$ cat src/rtl/covox_pwm_dac.sv
// rtl/covox_pwm_dac.sv - covox byte capture, beeper/tape mixer and 1-bit PWM audio output
//
// Optional build macro: COVOX_SIGMA_DELTA_EN
//   undefined : fixed-period PWM; the mix is latched once per period.
//   defined   : first-order sigma-delta; the mix feeds an accumulator every cycle.

module covox_pwm_dac #(
  parameter int          PWM_BITS    = 8,
  parameter int          SYNC_STAGES = 2,
  parameter int unsigned BEEP_LEVEL  = 64,
  parameter int unsigned TAPE_LEVEL  = 16
) (
  input  logic       cpu_clock,
  input  logic       reset,
  input  logic       covox_wr,
  input  logic [7:0] d,
  input  logic       beeper,
  input  logic       tapeout,
  output logic       pwm_out,
  output logic       sample_strobe,
  output logic [7:0] sample
);

  // The mix needs two guard bits: an 8-bit sample plus both levels can exceed full scale.
  localparam int             MW      = PWM_BITS + 2;
  localparam logic [MW-1:0]  MIX_MAX = MW'((64'd1 << PWM_BITS) - 64'd1);

  // Synchronizer chains; index SYNC_STAGES-1 is the stage the rest of the design uses.
  logic [SYNC_STAGES-1:0]      r_wr_sync;
  logic [SYNC_STAGES-1:0][7:0] r_d_sync;
  logic [SYNC_STAGES-1:0]      r_beep_sync;
  logic [SYNC_STAGES-1:0]      r_tape_sync;

  logic       w_cs;
  logic [7:0] w_ds;
  logic       w_bs;
  logic       w_ts;

  logic       r_cs_prev;
  logic [7:0] r_d_hold;
  logic [7:0] r_sample;
  logic       r_strobe;
  logic       w_fall;

  logic [MW-1:0]       w_sample_ext;
  logic [MW-1:0]       w_m;
  logic [PWM_BITS-1:0] w_mix;

  assign w_cs = r_wr_sync[SYNC_STAGES-1];
  assign w_ds = r_d_sync[SYNC_STAGES-1];
  assign w_bs = r_beep_sync[SYNC_STAGES-1];
  assign w_ts = r_tape_sync[SYNC_STAGES-1];

  // Shift every asynchronous input through its own equal-depth chain so data and strobe stay aligned.
  always_ff @(posedge cpu_clock) begin
    if (reset) begin
      r_wr_sync   <= '0;
      r_d_sync    <= '0;
      r_beep_sync <= '0;
      r_tape_sync <= '0;
    end else begin
      r_wr_sync   <= {r_wr_sync[SYNC_STAGES-2:0], covox_wr};
      r_d_sync    <= {r_d_sync[SYNC_STAGES-2:0], d};
      r_beep_sync <= {r_beep_sync[SYNC_STAGES-2:0], beeper};
      r_tape_sync <= {r_tape_sync[SYNC_STAGES-2:0], tapeout};
    end
  end

  // The byte is committed on the falling edge of the strobe, using the data seen while it was high.
  assign w_fall = r_cs_prev & ~w_cs;

  // Track the bus while the strobe is high and publish the held byte when the strobe drops.
  always_ff @(posedge cpu_clock) begin
    if (reset) begin
      r_cs_prev <= 1'b0;
      r_d_hold  <= '0;
      r_sample  <= '0;
      r_strobe  <= 1'b0;
    end else begin
      r_cs_prev <= w_cs;
      if (w_cs) begin
        r_d_hold <= w_ds;
      end
      if (w_fall) begin
        r_sample <= r_d_hold;
      end
      r_strobe <= w_fall;
    end
  end

  // Left-align the byte into the PWM range, add the beeper/tape levels and clip at full scale.
  assign w_sample_ext = MW'(r_sample) << (PWM_BITS - 8);
  assign w_m          = w_sample_ext
                      + (w_bs ? MW'(BEEP_LEVEL) : MW'(0))
                      + (w_ts ? MW'(TAPE_LEVEL) : MW'(0));
  assign w_mix        = (w_m > MIX_MAX) ? {PWM_BITS{1'b1}} : w_m[PWM_BITS-1:0];

`ifdef COVOX_SIGMA_DELTA_EN

  // Top bit of the accumulator is the carry of the latest addition and doubles as the output bit.
  logic [PWM_BITS:0] r_acc;
  logic [PWM_BITS:0] w_acc_next;

  assign w_acc_next = {1'b0, r_acc[PWM_BITS-1:0]} + {1'b0, w_mix};

  // Accumulate the mix every cycle; the overflow density equals mix / 2^PWM_BITS.
  always_ff @(posedge cpu_clock) begin
    if (reset) begin
      r_acc <= '0;
    end else begin
      r_acc <= w_acc_next;
    end
  end

  assign pwm_out = r_acc[PWM_BITS];

`else

  logic [PWM_BITS-1:0] r_cnt;
  logic [PWM_BITS-1:0] r_duty;
  logic                r_pwm;
  logic                w_reload;
  logic [PWM_BITS-1:0] w_cnt_next;
  logic [PWM_BITS-1:0] w_duty_next;

  // Duty only changes as the counter wraps, so every period is built from a single value.
  assign w_reload    = (r_cnt == {PWM_BITS{1'b1}});
  assign w_cnt_next  = r_cnt + PWM_BITS'(1);
  assign w_duty_next = w_reload ? w_mix : r_duty;

  // Free-running period counter, period-latched duty and registered comparator output.
  always_ff @(posedge cpu_clock) begin
    if (reset) begin
      r_cnt  <= '0;
      r_duty <= '0;
      r_pwm  <= 1'b0;
    end else begin
      r_cnt  <= w_cnt_next;
      r_duty <= w_duty_next;
      r_pwm  <= (w_cnt_next < w_duty_next);
    end
  end

  assign pwm_out = r_pwm;

`endif

  assign sample_strobe = r_strobe;
  assign sample        = r_sample;

endmodule

$ cat config.mk
export PLATFORM = ihp-sg13g2
export DESIGN_NAME = covox_pwm_dac
export DESIGN_NICKNAME = d
export VERILOG_FILES = /design/src/rtl/covox_pwm_dac.sv
export SDC_FILE = /design/constraint.sdc
export NUM_CORES = 1
export LEC_CHECK = 0
export BUFFER_PORTS_ARGS = -buffer_cell sg13g2_buf_2
export CORE_ASPECT_RATIO = 0.5
export CORE_MARGIN = 22
export CORE_UTILIZATION = 45
export DETAILED_ROUTE_END_ITERATION = 8
export PLACE_DENSITY_LB_ADDON = 0.15
export RECOVER_POWER = 50
export SYNTH_ARGS = -nofsm -noshare
export SYNTH_HDL_FRONTEND = slang
export SYNTH_SLANG_ARGS = --single-unit
$ cat constraint.sdc
create_clock -name cpu_clock -period 1.9 [get_ports cpu_clock]
set_clock_uncertainty 0.15 [all_clocks]
set_input_delay 0.095 -clock cpu_clock [delete_from_list [all_inputs] [get_ports cpu_clock]]
set_output_delay 0.095 -clock cpu_clock [all_outputs]
set_load 0.03 [all_outputs]
==> results of run 1 <==
[power by group through the flow]
stage	clock, mW	sequential [mW]	combinational (mW)
6_report	1.72	1.67	0.0805
3_3_place_gp	0	1.68	0.0638
3_5_place_dp	0	1.68	0.0642
2_1_floorplan	0	1.68	0.0473
4_1_cts	1.76	1.67	0.0793
5_1_grt	1.82	1.67	0.0911
[worst max-delay path: stages (launching register included)]
cell and delay, ns:
dfrbpq_1 0.26, nand4_1 0.22, or3_1 0.24, buf_1 0.15, a21oi_1 0.10, a22oi_1 0.10, nand3b_1 0.17, o21ai_1 0.12
or3_1 0.10
[registers in the layout, indices dropped and copies added, names as in the netlist]
signal	flops
w_ds	8
sample_strobe	1
r_d_hold	8
r_tape_sync	2
sample	8
r_cs_prev	1
r_wr_sync	2
r_cnt	8
pwm_out	1
r_duty	8
r_beep_sync	2
r_d_sync	8
[worst max path at each step]
stage          startpoint  endpoint  slack [ns]
3_5_place_dp     r_cnt[1]   pwm_out        0.21
5_1_grt          r_cnt[0]   pwm_out        0.04
2_1_floorplan    r_cnt[1]   pwm_out        0.42
3_3_place_gp     r_cnt[1]   pwm_out        0.30
6_report         r_cnt[1]   pwm_out        0.19
4_1_cts          r_cnt[1]   pwm_out        0.20
[cell type report]
class                           count  share of cell area (%)
Sequential cell                    57                   44.69
Multi-Input combinational cell    185                   27.56
Clock buffer                       17                   11.99
Timing Repair Buffer               49                   7.753
Tie cell                           57                   6.620
Inverter                            9                  0.7840
Clock inverter                      7                  0.6098
[routing by layer]
layer	global-route usage [%]	wire length, um
Metal5	0	0
Metal3	7.345	2813
Metal2	12.23	3990
Metal4	0	92
[cell usage in the layout (no fill, tap or decap), types with 3 or more instances in the layout]
cell type,instances
dfrbpq_1,57
tiehi,57
nand2_1,30
a21oi_1,27
nor2b_1,26
buf_1,26
nor2_1,21
inv_1,16
buf_16,16
nor3_1,12
dlygate4sd3_1,12
nand2b_1,11
o21ai_1,11
buf_2,11
nand3_1,6
xnor2_1,6
or3_1,5
nand4_1,4
and2_1,4
or2_1,3
a22oi_1,3
and4_1,3
a221oi_1,3
nor4_1,3
[cells by family after synthesis]
group / Yosys count
other: 1
xor gates and xnor gates: 8
AOI/OAI and AO/OA: 44
and+or+nand+nor: 133
DFF: 57
buffers and inverters: 19
[per-stage QoR]
stage	cell area [um2]	power [mW]
after floorplan	5057	1.725
after CTS	6269	3.501
final	6249	3.469
after global routing	6249	3.578
after detailed placement	5285	1.744
after global placement	5285	1.743
==> flow_summary.yaml, run 1 <==
final_layout:
  multi_input_area_um2: 1722
  area_delta_synth_final_pct: 34.37
  num-fill-cells: 492
  post-route-util_pct: 63.99
  nets: 389
  seq_area_um2: 2792
  final_cells: 381
  antenna_cells: 0
  drive_gt1_share_pct: 8.136
clock_network:
  cts_tree: "built"
  path_clk_slew_ns: 0.03
  postCtsHoldBufs: 12
  clk_latency_ns: 0.29
  cts_max_level: 4
  cts_sinks: 57
  cts_buffers: 17
  clk_path_buf_depth: 2
  cts.repair.resized: 0
  postCtsSetupBuffers: 0
  root_buffer: "buf_8"
setup_path:
  regToRegSetupSlack_ns: 0.19
  reg2regPathDepth: 8
  cp-end-kind: "flop"
  crit_arrival_ns: 1.73
  crit_type: "flop to flop"
  r2r_start: "r_cnt[1]"
  path_max_fanout: 8
  worstPathRequired_ns: 1.92
  start_kind: "flop"
  rr_endpoint: "pwm_out"
floorplanning:
  initial_core_util_pct: 47.62
  io_pins: 23
  n_tap_cell: 0
  dieArea_um2: 21760
  die_w_um: 187.8
  core_um2: 9765
  fp-row-count: 18
  die_h_um: 115.9
place:
  place_inst: 345
  port-buffer-count: 22
  preCtsSetupSlack_ns: 0.2089
  gp_congestion: 0.4815
  hpwl_um: 5066
timing:
  fin_crit_ns: 1.707
  fmax_ghz: 0.5860
  drv_fanout: 1
  hold_ws_ns: 0.1058
  setup_ws_ns: 0.1935
  slew_headroom_pct: 88.38
  rsz0062_at_grt: "false"
  setup_violations: 0
  setup_tns_ns: 0
  tightest_slew_ns: 0.2914
  fin_crit_sh_pct: 89.82
  drv_slew: 0
  final_hold_viol_count: 0
power:
  sequentialPowerShare_pct: 48.1
  power_frac_clock_pct: 49.6
  switching_power_uw: 504.4
  powerDensity_nw_per_um2: 555.2
  leakagePower_nw: 259.6
  p_sw_share_pct: 14.54
  ir_worst_vdd_mv: 8.112
  comb_power_share_pct: 2.3
  internal_power_mw: 2.965
hold_path:
  min_from: "r_d_sync[6]"
  min_to: "w_ds[6]"
  min_path_cells: 1
  hold_class: "flop to flop"
global_route:
  antenna_found_initial: 0
  grt_pass1_wl_um: 11940
  grt_pass1_vias: 2002
  grt_start_max_net_pins: 17
  track_usage_pct: 4.747
  grt_overflow_total: 0
outcome:
  outcome: "finished, violations left"
  violations: "fanout limit"
routing:
  wl_um: 6896
  drtIter0Drc: 62
  dr_total_vias: 1939
  vias_per_cell: 5.089
  wl_per_cell_um: 18.10
  ant_nets: 0
  dr.pass1.iters: 4
  drcViolationCount: 0
yosys:
  ys.flop_type: "dfrbpq_1"
  avgSynthCellArea_um2: 17.75
  synth_xor_area_share_pct: 2.497
  yosys.area_share.simple_pct: 25.48
  yosysMostFrequentCell: "dfrbpq_1"
  synth_area_um2: 4650
  synthTopCellsByArea: "dfrbpq_1 (60%), a21oi_1 (5.3%), nor2b_1 (5.1%)"
  synth_top_area_share_pct: 60.05
  seq_area_frac_synth_pct: 60.05
  ys_types: 26
  synthCells: 262
  yosys_warnings: 1
  synthTopCellsByCount: "dfrbpq_1 (57), nand2_1 (30), a21oi_1 (27)"
  yosys-mux-area-fraction_pct: 0
  ys_ff_latch: 57
  netlist.top_cell.by_area: "dfrbpq_1"
  synth_comb_area_leader: "simple AND/OR/NAND/NOR gates"
  synth_compound_area_share_pct: 9.050
flow_run:
  drv_cap: 0
No activity file was read; power rests on OpenSTA's default activity.
==> inputs of run 2 (changes only) <==
--- a/config.mk
+++ b/config.mk
@@ -5,6 +5,7 @@
 export SDC_FILE = /design/constraint.sdc
 export NUM_CORES = 1
 export LEC_CHECK = 0
+export ABC_AREA = 1
 export BUFFER_PORTS_ARGS = -buffer_cell sg13g2_buf_2
 export CORE_ASPECT_RATIO = 0.5
 export CORE_MARGIN = 22
==> run 2 against run 1 <==
- the run still ends with fanout limit unresolved
- sequential share of layout area is 0.81 points higher
- cell count is 3.9% lower
- sequential power hardly changed
- total power is 0.92% higher
- clock power hardly changed
- die area is 3.7% lower
- first-iteration DRC count is 15% lower
- worst setup slack worse by 0.021 ns
- non-clock buffer count is 6 higher
- utilization is 0.59 points higher
- routed wire length is 10% lower
- register-to-register slack worse by 0.02 ns
- critical path type unchanged
- largest power group unchanged
==> flow_summary.yaml, run 2 <==
final_layout:
  drive_gt1_share_pct: 13.11
  num-fill-cells: 466
  area_delta_synth_final_pct: 39.51
  post-route-util_pct: 64.59
  final_cell_mix: "dfrbpq_1 (57), tiehi (57), nor2_1 (28)"
  stdcell_area_um2: 6138
  antenna_cells: 0
  nets: 374
setup_path:
  path_max_fanout: 6
  cp_top_family: "simple AND/OR/NAND/NOR gates"
  crit_arrival_ns: 1.75
  crit_path_max_incr_delay_ns: 0.24
  crit_buf_inv: 2
  crit_type: "flop to flop"
  slowest_stage: "dfrbpq_1"
  worstPathRequired_ns: 1.92
  cp-end-kind: "flop"
  crit_top_cell: "nand2_1"
  start_kind: "flop"
  path_cells: "nand3_1 -> nor3_2 -> nand4_1 -> buf_1 -> buf_1 -> a22oi_1 -> a22oi_1 -> nand2_1 -> nand2_1 -> nand2_1 -> nand2_1 -> nand2_1"
routing:
  drcViolationCount: 0
  wl_per_cell_um: 16.87
  dr.pass1.iters: 4
  wl_um: 6173
  ant_nets: 0
  dr_total_vias: 1651
  vias_per_cell: 4.511
  drtIter0Drc: 53
timing:
  final_hold_viol_count: 0
  fmax_ghz: 0.5790
  drv_fanout: 1
  fin_crit_ns: 1.727
  setup_violations: 0
  fin_crit_sh_pct: 90.90
  tightest_slew_ns: 0.2455
  slew_headroom_pct: 90.21
  setup_ws_ns: 0.1729
  drv_slew: 0
global_route:
  grt_pass1_wl_um: 10400
  grt_pass1_vias: 1753
  grt_start_max_net_pins: 17
  track_usage_pct: 4.502
  antenna_found_initial: 0
  grt_overflow_total: 0
clock_network:
  cts.repair.resized: 0
  path_clk_slew_ns: 0.03
  root_buffer: "buf_8"
  cts_sinks: 57
  clk_latency_ns: 0.29
  cts_buffers: 17
  cts_max_level: 4
  clk_path_buf_depth: 2
  cts_tree: "built"
power:
  leakagePower_nw: 256.8
  p_sw_share_pct: 14.62
  ir_worst_vdd_mv: 11.80
  comb_power_share_pct: 3.1
  switching_power_uw: 511.7
  power_frac_clock_pct: 49.0
  powerDensity_nw_per_um2: 570.4
  total_power_mw: 3.501
  internal_power_mw: 2.989
  sequentialPowerShare_pct: 48.0
yosys:
  synthTopCellsByCount: "dfrbpq_1 (57), nor2_1 (28), nand2_1 (25)"
  yosysMostFrequentCell: "dfrbpq_1"
  synth_area_um2: 4400
  netlist.top_cell.by_area: "dfrbpq_1"
  ys.flop_type: "dfrbpq_1"
  yosys_warnings: 1
  ys_types: 27
  synth_top_area_share_pct: 63.47
  ys_ff_latch: 57
  seq_area_frac_synth_pct: 63.47
  avgSynthCellArea_um2: 18.41
  synthCells: 239
  synthTopCellsByArea: "dfrbpq_1 (63%), nor2b_1 (4.9%), nor2_1 (4.6%)"
floorplanning:
  core_um2: 9504
  die_w_um: 183.8
  n_tap_cell: 0
  initial_core_util_pct: 46.30
  fp-row-count: 18
  io_pins: 23
  die_h_um: 113.9
  dieArea_um2: 20940
flow_run:
  drv_cap: 0
place:
  gp_congestion: 0.4933
  hpwl_um: 4494
  port-buffer-count: 22
  preCtsSetupSlack_ns: 0.1723
  place_area_um2: 5013
hold_path:
  hold_class: "flop to flop"
outcome:
  outcome: "finished, violations left"
  violations: "fanout limit"
## run 2: final timing paths
check,startpoint,end,slack [ns],depth (start not counted)
max,r_cnt[0],pwm_out,0.17,12
min,r_d_sync[4],w_ds[4],0.10,1
max reg2reg,r_cnt[0],pwm_out,0.17,12
min reg2reg,r_d_sync[4],w_ds[4],0.10,1
## run 2: cell type report
class / instances / area (um2) / share of cell area (%)
clock inverters: 7 / 38.10 / 0.6208
flip-flops and latches: 57 / 2792 / 45.49
repair buffers: 55 / 609.6 / 9.932
inverters: 20 / 108.9 / 1.774
tie cells: 57 / 413.7 / 6.740
multi-input cells: 153 / 1426 / 23.23
clock buffers: 17 / 749.3 / 12.21
## run 2: power by group through the flow
stage	Sequential, mW	Combinational [mW]	Clock (mW)
2_1_floorplan	1.69	0.0562	0
3_3_place_gp	1.69	0.0806	0
3_5_place_dp	1.69	0.0813	0
4_1_cts	1.68	0.107	1.75
5_1_grt	1.68	0.121	1.79
6_report	1.68	0.107	1.72
## run 2: stage by stage
step                hold slack, ns  setup TNS [ns]  std cells
CTS                         0.1059               0        364
floorplan                  0.03513               0        295
finish                      0.1040               0        366
global placement           0.09771               0        319
detailed placement         0.09776               0        319
global route                0.1138      -0.0007823        366
## run 2: cells by family (layout without fill, tap and decap cells)
logic type	Yosys count	in the layout	share of synthesized area, %
buffers and inverters	28	99	3.959
xor gates and xnor gates	7	7	2.309
AOI/OAI and AO/OA	29	29	6.596
and+or+nand+nor	117	117	23.51
other	1	57	0.1650
DFF	57	57	63.47
## run 2: repair_timing
action | in CTS | in global routing
hold buffers | 21 | 0
setup buffers | 0 | 2
hold endpoints to repair | 18 | 0
endpoints found under the setup margin | 0 | 1
## run 2: layer usage
layer	routed length (um)	vias up	GRT usage [%]
Metal2	3786	640	12.32
Metal5	0	-	0
Metal4	18	0	0
Metal1	-	1003	-
Metal3	2369	8	6.526
